[src/rtl/dp_frame_sched.sv]
// dp_frame_sched: line/frame pulse generator for the DisplayPort stuffer (dpclk domain).
// Counts hper_q cycles per line and vtot lines per frame, emitting dphstart/dpvstart,
// and double-buffers the attribute bundle so the stuffer only sees changes at frame ends.
module dp_frame_sched #(
  // Shortest legal line period; must leave room for VBLANK SDP, VBID and EOL.
  parameter int unsigned MINHPER = 64,
  // Attribute bundle width; must be at least 48 because vtot lives in bits [47:32].
  parameter int unsigned AW      = 64
) (
  input  logic          dpclk,
  input  logic          reset,
  input  logic          enable,
  input  logic [15:0]   hper,
  input  logic [AW-1:0] attr_in,
  input  logic          attr_upd,
  output logic [AW-1:0] attr_out,
  output logic          upd_ack,
  output logic          dphstart,
  output logic          dpvstart,
  output logic [15:0]   line,
  output logic [7:0]    frame_cnt,
  output logic          running,
  output logic          cfg_err
);

  localparam logic [15:0] MinHper = 16'(MINHPER);

  typedef enum logic [0:0] {StOff, StRun} state_e;

  state_e        st_q, st_d;
  logic [15:0]   hctr_q, hctr_d;
  logic [15:0]   vctr_q, vctr_d;
  logic [15:0]   hper_q, hper_d;
  logic [AW-1:0] attr_q, attr_d;
  logic [AW-1:0] pend_attr_q, pend_attr_d;
  logic          pend_vld_q, pend_vld_d;
  logic [7:0]    fcnt_q, fcnt_d;
  logic          err_q, err_d;
  logic          ack_q, ack_d;
  logic          hs_q, hs_d;
  logic          vs_q, vs_d;
  logic          run_q, run_d;

  logic [15:0]   vtot;
  logic          h_last;
  logic          f_last;
  logic          hper_ok;
  logic          swap;

  // Frame geometry decode against the active bundle and the latched line period.
  always_comb begin
    vtot    = attr_q[47:32];
    h_last  = (hctr_q == hper_q - 16'd1);
    f_last  = (st_q == StRun) && h_last && (vctr_q == vtot - 16'd1);
    hper_ok = (hper >= MinHper);
    // Idle time is always a safe point to swap; while running only the frame's last cycle is.
    swap    = pend_vld_q && ((st_q == StOff) || f_last);
  end

  // Next-state: attribute buffer, run/stop control, counters and registered pulse outputs.
  always_comb begin
    st_d        = st_q;
    hctr_d      = hctr_q;
    vctr_d      = vctr_q;
    hper_d      = hper_q;
    attr_d      = attr_q;
    pend_attr_d = pend_attr_q;
    pend_vld_d  = pend_vld_q;
    fcnt_d      = fcnt_q;
    err_d       = err_q;

    // Swap consumes the old pending bundle; an update in the same cycle re-arms pending.
    if (swap) begin
      attr_d     = pend_attr_q;
      pend_vld_d = 1'b0;
    end
    if (attr_upd) begin
      pend_attr_d = attr_in;
      pend_vld_d  = 1'b1;
    end

    unique case (st_q)
      StOff: begin
        hctr_d = 16'd0;
        vctr_d = 16'd0;
        // Start is deferred while a swap is in flight so the checks see the settled bundle.
        if (enable && !swap) begin
          if (hper_ok && (vtot != 16'd0)) begin
            st_d   = StRun;
            hper_d = hper;
          end else begin
            err_d = 1'b1;
          end
        end
      end
      StRun: begin
        if (f_last) begin
          fcnt_d = fcnt_q + 8'd1;
          hper_d = hper;
          hctr_d = 16'd0;
          vctr_d = 16'd0;
          if (!enable) begin
            st_d = StOff;
          end else if (!hper_ok) begin
            err_d = 1'b1;
            st_d  = StOff;
          end
        end else if (h_last) begin
          hctr_d = 16'd0;
          vctr_d = vctr_q + 16'd1;
        end else begin
          hctr_d = hctr_q + 16'd1;
        end
      end
      default: begin
        st_d = StOff;
      end
    endcase

    // Pulses are decoded from next-state so they land in the cycle the counters read zero.
    run_d = (st_d == StRun);
    hs_d  = run_d && (hctr_d == 16'd0);
    vs_d  = hs_d && (vctr_d == 16'd0);
    ack_d = swap;
  end

  // State and output registers; synchronous active-high reset.
  always_ff @(posedge dpclk) begin
    if (reset) begin
      st_q        <= StOff;
      hctr_q      <= 16'd0;
      vctr_q      <= 16'd0;
      hper_q      <= 16'd0;
      attr_q      <= '0;
      pend_attr_q <= '0;
      pend_vld_q  <= 1'b0;
      fcnt_q      <= 8'd0;
      err_q       <= 1'b0;
      ack_q       <= 1'b0;
      hs_q        <= 1'b0;
      vs_q        <= 1'b0;
      run_q       <= 1'b0;
    end else begin
      st_q        <= st_d;
      hctr_q      <= hctr_d;
      vctr_q      <= vctr_d;
      hper_q      <= hper_d;
      attr_q      <= attr_d;
      pend_attr_q <= pend_attr_d;
      pend_vld_q  <= pend_vld_d;
      fcnt_q      <= fcnt_d;
      err_q       <= err_d;
      ack_q       <= ack_d;
      hs_q        <= hs_d;
      vs_q        <= vs_d;
      run_q       <= run_d;
    end
  end

  assign attr_out  = attr_q;
  assign upd_ack   = ack_q;
  assign dphstart  = hs_q;
  assign dpvstart  = vs_q;
  assign line      = vctr_q;
  assign frame_cnt = fcnt_q;
  assign running   = run_q;
  assign cfg_err   = err_q;

endmodule

[config.mk]
export PLATFORM = ihp-sg13g2
export DESIGN_NAME = dp_frame_sched
export DESIGN_NICKNAME = d
export VERILOG_FILES = /design/src/rtl/dp_frame_sched.sv
export SDC_FILE = /design/constraint.sdc
export NUM_CORES = 1
export LEC_CHECK = 0
export BUFFER_PORTS_ARGS = -buffer_cell sg13g2_buf_4
export CAP_MARGIN = 15
export CORE_MARGIN = 25
export CORE_UTILIZATION = 35
export DETAILED_ROUTE_END_ITERATION = 7
export GPL_TIMING_DRIVEN = 0
export PLACE_DENSITY_LB_ADDON = 0.2
export SETUP_SLACK_MARGIN = 0.05
export SYNTH_ARGS = -nofsm -noshare
export SYNTH_HDL_FRONTEND = slang
export SYNTH_SLANG_ARGS = --single-unit
[constraint.sdc]
create_clock -name dpclk -period 1.9 [get_ports dpclk]
set_input_delay 0.285 -clock dpclk [delete_from_list [all_inputs] [get_ports dpclk]]
set_output_delay 0.285 -clock dpclk [all_outputs]
set_load 0.05 [all_outputs]
==> results.ini, run 1 <==
[outcome]
status=finished with violations
violations=max-fanout violations, negative setup slack

[global_routing]
grt_pass1_wl_mm=64.11
grt_max_degree=17
grt_pass1_vias=8763
antenna_found_initial=0
grt.overflow.total=0
gr-usage-all-layers=0.07338

[run]
maxCapViolCount=0

[timing]
clock.fmax_ghz=0.4441
hold_viol_final=0
fin_crit_sh=1.185
slew_headroom=0.8663
slew_violations=0
holdWs_ns=0.08607
final-setup-viol-count=124
tightestPinTransition_ns=0.3353
skew_ns=0.007586
post-route-worst-setup-slack_ns=-0.3519
drv_fanout=1
rsz0062_at_grt=yes
fin_crit_ns=2.252

[die]
die_area_sq_mm=0.07799
die_x_um=279.3
start_util=0.3550
ios=177
die_h_um=279.3
placementRows=60
well_tap_count=0
coreArea_sq_mm=0.05182

[clock_tree]
cts_sinks=190
cts_tree=built
cts-root-buf=buf_8
cts_buffers=49
ctsHoldBuffers=0
htreeDepth=5
clkLatencyLatePin_ns=0.37
clockBufferDepth=3
path_clk_slew_ns=0.03

[cells_and_area]
antennaDiodeCount=0
nNetsFinal=1665
fillerInstances=3004
syn_to_final_growth_pct=40.07
drive_above_1_share=0.2129

[power]
leakage_nw=1806
p_seq_frac=0.520
p_sw_frac=0.1830
p_int_mw=8.896
combinationalPowerShare=0.132
power.ir.vdd_worst_mv=20.77
p_clk_frac=0.349
powerDensity_mw_per_mm2=422.6
switchingPower_mw=1.993

[place]
port_buffers=174
pre_cts_ws_ns=-1.129
globalplace.congestion=0.5226
dp_hpwl_mm=33.68

[worst_setup_path]
cp_data_required_time_ns=2.15
cp_cell_sequence=or4_1, buf_8, nor4_2, mux2_1, nand3_1, buf_4, nor4_2, nand3_1, buf_4, buf_8, a21oi_2, buf_8, buf_16, buf_16, buf_16, mux2_1
crit_buf_inv=8
max_stage_delay_ns=0.22
cp-end-kind=flip-flop
worstSetupPathType=flip-flop to flip-flop
path_depth=16
arrival_ns=2.50
critical_path.top_delay_family=simple AND/OR/NAND/NOR gates
reg2reg_depth=16
worst-path-max-fanout=8
critPathLaunchType=flip-flop
crit_slowest_cell=or4_1

[synth]
synth_top_area_frac=0.5060
synth-seq-cells=190
postSynthAreaPerCell_sq_um=17.49
synth_area_leaders=dfrbpq_1 (51%), mux2_1 (9.3%), nor2b_1 (8.7%)
ys.flop_type=dfrbpq_1
syn-cell-area_sq_mm=0.01840
synth_top_cell_by_area=dfrbpq_1
ys_seq_area_frac=0.5060
synth_cell_type_count=34
yosys_warnings=1
yosysMostFrequentCell=dfrbpq_1
synth_common_cells=dfrbpq_1 (190), nor2b_1 (176), mux2_1 (94)
synth_cells=1052

[drt]
drtPass1Iterations=4
wl_metal2_mm=24.26
wl_mm=43.63
drc=0
avgRoutedWirePerCell_um=27.56
wl_metal3_mm=18.94
vias=8250
drt_iter0_markers=408
vias_per_cell=5.212
postRouteAntennaNets=0
metal4_length_um=429

[worst_hold_path]
hold_path.class=input pin to flip-flop
worst_hold_path.num_cells=3

-- kinds of logic after synthesis --
logic type,synth area share
other,0.0003945
xor gates and xnor gates,0.04576
buffers and inverters,0.04931
muxes,0.09271
and+or+nand+nor,0.2525
AOI/OAI and AO/OA,0.05336
DFF,0.5060
-- power groups by stage --
stage / clock network (mW) / registers, mW / logic (mW)
floorplan: 0 / 5.76 / 0.661
global placement: 0 / 5.70 / 1.04
global route: 4.05 / 5.67 / 1.55
CTS: 3.87 / 5.66 / 1.33
finish: 3.80 / 5.66 / 1.43
detailed placement: 0 / 5.70 / 1.09
-- worst register-to-register path, delay by kind of cell (launching register included) --
family,cells,stage delay (ns)
mux,2,0.30
compound gates,1,0.14
buf+inv,8,0.73
flops,1,0.19
simple gates,5,0.77
-- layer usage --
| metal | track usage | part of all wire | vias up |
|---|---|---|---|
| Metal5 | 0 | 0 | - |
| Metal4 | 0 | 0.0098 | 0 |
| Metal3 | 0.1181 | 0.43 | 75 |
| Metal2 | 0.1817 | 0.56 | 3646 |
| Metal1 | - | - | 4529 |
-- placed cells by master (no fill, tap or decap), types with 7 or more instances in the layout --
| master | synthesis | layout |
|---|---|---|
| a21oi_1 | 78 | 73 |
| xnor2_1 | 24 | 24 |
| nand4_1 | 17 | 17 |
| nor2_2 | 0 | 17 |
| or3_1 | 7 | 7 |
| nor4_1 | 17 | 14 |
| xor2_1 | 34 | 34 |
| nand3_1 | 19 | 19 |
| nand2_1 | 87 | 83 |
| buf_16 | 4 | 37 |
| buf_2 | 6 | 15 |
| and2_1 | 14 | 12 |
| buf_8 | 2 | 53 |
| buf_4 | 7 | 177 |
| nand2b_1 | 75 | 75 |
| nor4_2 | 5 | 8 |
| nor3_1 | 11 | 8 |
| dfrbpq_2 | 0 | 11 |
| buf_1 | 60 | 137 |
| inv_1 | 16 | 18 |
| o21ai_1 | 13 | 13 |
| dfrbpq_1 | 190 | 179 |
| tiehi | 1 | 190 |
| mux2_1 | 94 | 94 |
| nor2_1 | 58 | 41 |
| nor2b_1 | 176 | 176 |
| a221oi_1 | 8 | 8 |
-- worst paths after layout --
check	endpoint	slack, ns	startpoint
setup reg to reg	attr_out[52]$_SDFFE_PP0P_	-0.35	hper_q[3]$_SDFFE_PP0P_
setup / recovery	attr_out[52]$_SDFFE_PP0P_	-0.35	hper_q[3]$_SDFFE_PP0P_
hold reg to reg	pend_attr_q[33]$_SDFFE_PP0P_	0.30	pend_attr_q[33]$_SDFFE_PP0P_
hold / removal	pend_attr_q[13]$_SDFFE_PP0P_	0.09	attr_in[13]
-- per-stage QoR --
stage	TNS (ns)	power, mW	std cells	util	area (sq um)
after CTS	-15.94	10.86	1569	0.4882	25300
final	-32.61	10.89	1583	0.4973	25770
after detailed placement	-76.47	6.798	1470	0.4383	22710
after global routing	-46.66	11.27	1583	0.4973	25770
after floorplan	0	6.421	1241	-	19790
after global placement	-25.18	6.744	1415	0.4306	22310
-- sequential cells by signal, summed over array words and instances (netlist names) --
name,count
attr_out,64
cfg_err,1
dphstart,1
dpvstart,1
frame_cnt,8
hctr_q,16
hper_q,16
line,16
pend_attr_q,64
pend_vld_q,1
running,1
upd_ack,1
-- cell type report --
cell class | instances | area, sq um | area share
Buffer | 70 | 823.7 | 0.03197
Clock buffer | 51 | 1519 | 0.05894
Clock inverter | 2 | 10.89 | 0.0004225
Inverter | 16 | 87.09 | 0.003380
Multi-Input combinational cell | 766 | 8335 | 0.3235
Sequential cell | 190 | 9328 | 0.3620
Tie cell | 190 | 1379 | 0.05351
Timing Repair Buffer | 298 | 4286 | 0.1663
-- repair_timing --
action                                  CTS  global route
setup buffers                            58            32
endpoints found under the setup margin  125           126
gates resized for setup                  88            52
pin swaps                                26            44
endpoints found under the hold margin     0             0
No activity file was read; power rests on OpenSTA's default activity.
==> run 2, diff against run 1 <==
SKIP_LAST_GASP = 1   (was unset)
==> results.ini, run 2 (synthesis results as in run 1) <==
[power]
leakage_nw=1805  ; about the same
power.ir.vdd_worst_mv=20.77  ; about the same
fin_total_pwr_mw=10.90  ; about the same
powerDensity_mw_per_mm2=423.6  ; +0.24%

[cells_and_area]
antennaDiodeCount=0  ; unchanged
multi_input_area_sq_mm=0.008328  ; about the same
nNetsFinal=1667  ; +0.12%
drive_above_1_share=0.2101  ; -0.002792
fillerInstances=3021  ; +0.57%
final_cells=1585  ; +0.13%
layout_common_cells=tiehi (190), dfrbpq_1 (179), buf_4 (177), nor2b_1 (176), buf_1 (141)
utilization=0.4964  ; -0.0009100
register_area_sq_mm=0.009328  ; unchanged
syn_to_final_growth_pct=39.82
final_area_sq_mm=0.02572  ; -0.18%
final_common_cell=tiehi

[worst_setup_path]
cp-end-kind=flip-flop
critPathLaunchType=flip-flop
r2r_start=hper_q[3]$_SDFFE_PP0P_
arrival_ns=2.46  ; -0.04 ns
worstSetupPathType=flip-flop to flip-flop
worst-path-max-fanout=8  ; unchanged
crit_start=hper_q[3]$_SDFFE_PP0P_
cp_data_required_time_ns=2.15  ; about the same

[drt]
wl_metal3_mm=18.97  ; +0.14%
metal4_length_um=559  ; +30%
postRouteAntennaNets=0  ; unchanged
wl_metal2_mm=23.86  ; -1.6%
wl_mm=43.39  ; -0.55%
avgRoutedWirePerCell_um=27.38  ; -0.68%
vias=8280  ; +0.36%
dr.max_layer_used=Metal4
drt_iter0_markers=459  ; +13%
vias_per_cell=5.224  ; +0.24%
drc=0  ; unchanged
drtPass1Iterations=4  ; unchanged

[global_routing]
grt.overflow.total=0  ; unchanged
gr-usage-all-layers=0.07322  ; -0.0001597
grt_max_degree=17  ; unchanged
antenna_found_initial=0  ; unchanged
grt_pass1_vias=8752  ; -0.13%
grt_pass1_wl_mm=63.99  ; -0.19%

[timing]
tightestPinTransition_ns=0.3419  ; +0.006653 ns
tns_ns=-28.77  ; +3.848 ns
post-route-worst-setup-slack_ns=-0.3109  ; +0.04092 ns
clock.fmax_ghz=0.4523  ; +1.9%
drv_fanout=1  ; unchanged
final-setup-viol-count=122  ; -1.6%
rsz0062_at_grt=yes
slew_headroom=0.8636  ; -0.002654
fin_crit_ns=2.211  ; -0.04092 ns
hold_viol_final=0  ; unchanged
fin_crit_sh=1.164  ; -0.02154
skew_ns=0.007226  ; -0.0003605 ns
slew_violations=0  ; unchanged
holdWs_ns=0.08625  ; +0.0001801 ns

[die]
placementRows=60  ; unchanged
well_tap_count=0  ; unchanged
ios=177  ; unchanged
die_h_um=279.3  ; unchanged
start_util=0.3550  ; unchanged
die_area_sq_mm=0.07799  ; unchanged
coreArea_sq_mm=0.05182  ; unchanged
die_x_um=279.3  ; unchanged

[clock_tree]
htreeDepth=5  ; unchanged
path_clk_slew_ns=0.03  ; about the same
cts_tree=built
cts_sinks=190  ; unchanged
clkLatencyLatePin_ns=0.37  ; about the same
clockBufferDepth=3  ; unchanged
cts-root-buf=buf_8
cts_buffers=49  ; unchanged

[place]
pre_cts_ws_ns=-1.129  ; unchanged
post_dp_cell_area_sq_mm=0.02271  ; unchanged
post-place-cells=1470  ; unchanged
globalplace.congestion=0.5226  ; unchanged
port_buffers=174  ; unchanged
dp_hpwl_mm=33.68  ; unchanged

[worst_hold_path]
hold_path.class=input pin to flip-flop
holdCritStartpoint=attr_in[13]

[outcome]
violations=max-fanout violations, negative setup slack
status=finished with violations

[run]
maxCapViolCount=0  ; unchanged

==> run 2: changes by cell type in the layout (fill, tap and decap cells not counted) <==
cell     change
buf_1        +4
a21oi_1      +1
a21oi_2      -1
and2_1       +1
and2_2       -1
buf_16       -1
buf_8        -1
==> run 2: final cells by class <==
| cell class | instances | area share |
|---|---|---|
| clock buffers | 51 | 0.05904 |
| plain buffers | 70 | 0.03203 |
| clock inverters | 2 | 0.0004233 |
| repair buffers | 300 | 0.1651 |
| tie cells | 190 | 0.05361 |
| inverters | 16 | 0.003386 |
| flip-flops and latches | 190 | 0.3627 |
| multi-input cells | 766 | 0.3238 |
==> run 2: worst paths after layout <==
path | slack (ns) | to | depth (start not counted)
setup / recovery | -0.31 | attr_out[52]$_SDFFE_PP0P_ | 16
hold / removal | 0.09 | pend_attr_q[13]$_SDFFE_PP0P_ | 3
setup reg to reg | -0.31 | attr_out[52]$_SDFFE_PP0P_ | 16
hold reg to reg | 0.30 | pend_attr_q[33]$_SDFFE_PP0P_ | 2
==> run 2: per-layer routing <==
layer | vias to the layer above | GRT usage
Metal1 | 4535 | -
Metal2 | 3660 | 0.1812
Metal3 | 85 | 0.1179
Metal4 | 0 | 0
Metal5 | - | 0
==> run 2: timing repair <==
| action | 4_1_cts | 5_1_grt |
|---|---|---|
| setup buffers | 58 | 34 |
| pin swaps | 24 | 42 |
| setup endpoints to repair | 125 | 126 |
| resized for setup | 82 | 50 |
| hold buffers | 0 | 0 |
==> run 2: power by group <==
group / switching, mW / internal, mW
logic: 0.656 / 0.782
registers: 0.0601 / 5.60
clock network: 1.28 / 2.51
==> run 2: critical path: stages (launching register included) <==
cell and delay, ns:
dfrbpq_2 0.19, or4_1 0.22, buf_8 0.09, nor4_2 0.13, mux2_1 0.14, nand3_1 0.09
buf_4 0.11, nor4_2 0.18, nand3_1 0.12, buf_4 0.11, buf_8 0.07, a21oi_2 0.13
buf_8 0.12, buf_16 0.08, buf_16 0.07, buf_16 0.07, mux2_1 0.15
==> run 3, diff against run 2 <==
CORE_ASPECT_RATIO = 1.4   (was unset)
==> results.ini, run 3 (synthesis results as in run 1) <==
[die]
die_h_um=321.3  ; +15%
placementRows=71  ; +18%
die_x_um=243.8  ; -13%
ios=177  ; unchanged
well_tap_count=0  ; unchanged
die_area_sq_mm=0.07831  ; +0.42%
coreArea_sq_mm=0.05179  ; about the same
start_util=0.3552  ; about the same

[timing]
clock.fmax_ghz=0.4627  ; +2.3%
holdWs_ns=0.07995  ; -0.006303 ns
slew_violations=0  ; unchanged
tightestPinTransition_ns=0.3020  ; -0.03995 ns
final-setup-viol-count=121  ; -0.82%
hold_viol_final=0  ; unchanged
drv_fanout=1  ; unchanged
rsz0062_at_grt=yes
skew_ns=0.006799  ; -0.0004272 ns
post-route-worst-setup-slack_ns=-0.2612  ; +0.04970 ns
fin_crit_ns=2.161  ; -0.04970 ns
fin_crit_sh=1.137  ; -0.02616
slew_headroom=0.8796  ; +0.01593

[drt]
vias_per_cell=5.165  ; -1.1%
drtPass1Iterations=4  ; unchanged
vias=8197  ; -1.0%
postRouteAntennaNets=0  ; unchanged
drt_iter0_markers=410  ; -11%
wl_mm=43.08  ; -0.71%
drc=0  ; unchanged
avgRoutedWirePerCell_um=27.15  ; -0.84%

[global_routing]
grt.overflow.total=0  ; unchanged
antenna_found_initial=0  ; unchanged
gr-usage-all-layers=0.07294  ; -0.0002780
grt_pass1_vias=8591  ; -1.8%
grt_max_degree=17  ; unchanged
grt_pass1_wl_mm=63.05  ; -1.5%

[worst_setup_path]
crit_buf_inv=10  ; +2
critPathLaunchType=flip-flop
cp_data_required_time_ns=2.16  ; about the same
worstSetupPathType=flip-flop to flip-flop
crit_slowest_cell=or4_1
cp-end-kind=flip-flop
critical_path.top_delay_family=buffers and inverters
worst-path-max-fanout=8  ; unchanged
regToRegSetupSlack_ns=-0.26  ; +0.05 ns
cp_cell_sequence=or4_1, nor3_2, buf_1, buf_2, buf_1, nand2_1, a21oi_2, nor4_2, nand3_1, buf_4, buf_8, buf_8, buf_16, and2_1, buf_8, buf_16, buf_16, mux2_1
max_stage_delay_ns=0.27  ; +0.05 ns
arrival_ns=2.42  ; -0.04 ns

[worst_hold_path]
hold_path.class=input pin to flip-flop

[place]
globalplace.congestion=0.5269  ; +0.82%
port_buffers=174  ; unchanged
dp_hpwl_mm=34.14  ; +1.4%

[clock_tree]
cts_tree=built
clkLatencyLatePin_ns=0.38  ; about the same
cts_sinks=190  ; unchanged
ctsHoldBuffers=0  ; unchanged
htreeDepth=5  ; unchanged
cts_buffers=49  ; unchanged
cts-root-buf=buf_8
path_clk_slew_ns=0.03  ; about the same
clockBufferDepth=3  ; unchanged

[power]
p_sw_frac=0.1817  ; -0.001841
switchingPower_mw=1.979  ; -1.1%
powerDensity_mw_per_mm2=419.7  ; -0.92%
power.ir.vdd_worst_mv=7.345  ; -65%
p_clk_frac=0.348  ; about the same
p_int_mw=8.909  ; +0.16%
combinationalPowerShare=0.133  ; about the same
leakage_nw=1800  ; -0.26%
p_seq_frac=0.519  ; about the same

[cells_and_area]
layout_common_cells=tiehi (190), dfrbpq_1 (180), nor2b_1 (176), buf_4 (176), buf_1 (141)
final_common_cell=tiehi
drive_above_1_share=0.2149  ; +0.004776
antennaDiodeCount=0  ; unchanged
utilization=0.5010  ; +0.004622
nNetsFinal=1668  ; +0.060%
syn_to_final_growth_pct=41.03

[run]
maxCapViolCount=0  ; unchanged

[outcome]
status=finished with violations
violations=max-fanout violations, negative setup slack

## run 3: changes by cell type in the layout (fill, tap and decap cells not counted), sizes merged
cell / before / now
buf: 421 / 423
## run 3: repair_timing
item                                    4_1_cts  5_1_grt
cloned                                        0        0
endpoints found under the setup margin      125      126
setup buffers                                39       34
hold endpoints to repair                      0        0
pin swaps                                    24       40
resized for setup                           104       45
## run 3: stage by stage
| step | power, mW | instances | area (sq um) | setup slack (ns) | setup TNS, ns |
|---|---|---|---|---|---|
| floorplan | 6.421 | 1241 | 19790 | 0.05471 | 0 |
| global placement | 6.746 | 1415 | 22310 | -0.3701 | -29.82 |
| detailed placement | 6.805 | 1470 | 22710 | -1.183 | -79.65 |
| CTS | 10.80 | 1562 | 25370 | -0.2835 | -23.05 |
| global route | 11.26 | 1587 | 25940 | -0.4049 | -40.19 |
| finish | 10.89 | 1587 | 25940 | -0.2612 | -24.23 |
## run 3: worst reg2reg max path: stages (launching register included)
cell      delay, ns
dfrbpq_1       0.22
or4_1          0.27
nor3_2         0.17
buf_1          0.12
buf_2          0.08
buf_1          0.06
nand2_1        0.07
a21oi_2        0.13
nor4_2         0.08
nand3_1        0.06
buf_4          0.10
buf_8          0.07
buf_8          0.07
buf_16         0.06
and2_1         0.09
buf_8          0.09
buf_16         0.08
buf_16         0.07
mux2_1         0.15
## run 3: power by group through the flow
stage               registers [mW]  logic [mW]  clock network (mW)
detailed placement            5.70        1.10                   0
global route                  5.66        1.56                4.03
global placement              5.70        1.05                   0
finish                        5.65        1.44                3.79
floorplan                     5.76       0.661                   0
CTS                           5.65        1.29                3.86
## run 3: final timing paths
check                                     from                            to  cells past startpoint
hold reg to reg   pend_attr_q[25]$_SDFFE_PP0P_  pend_attr_q[25]$_SDFFE_PP0P_                      2
setup / recovery        hper_q[5]$_SDFFE_PP0P_       hper_q[11]$_SDFFE_PP0P_                     18
setup reg to reg        hper_q[5]$_SDFFE_PP0P_       hper_q[11]$_SDFFE_PP0P_                     18
hold / removal                     attr_in[37]  pend_attr_q[37]$_SDFFE_PP0P_                      3
## run 3: layout make-up
| type | count | area, sq um |
|---|---|---|
| inverters | 16 | 87.09 |
| fillers | 2991 | 25840 |
| multi-input cells | 766 | 8359 |
| plain buffers | 75 | 898.1 |
| tie cells | 190 | 1379 |
| clock buffers | 52 | 1526 |
| clock inverters | 2 | 10.89 |
| flip-flops and latches | 190 | 9326 |
| repair buffers | 296 | 4358 |
## run 3: metal layers
layer / vias to the layer above / wire length [um] / part of all wire / GRT usage
Metal5: - / 0 / 0 / 0
Metal4: 0 / 1177 / 0.027 / 0.001602
Metal3: 117 / 17400 / 0.40 / 0.1086
Metal2: 3546 / 24500 / 0.57 / 0.1895
Metal1: 4534 / - / - / -
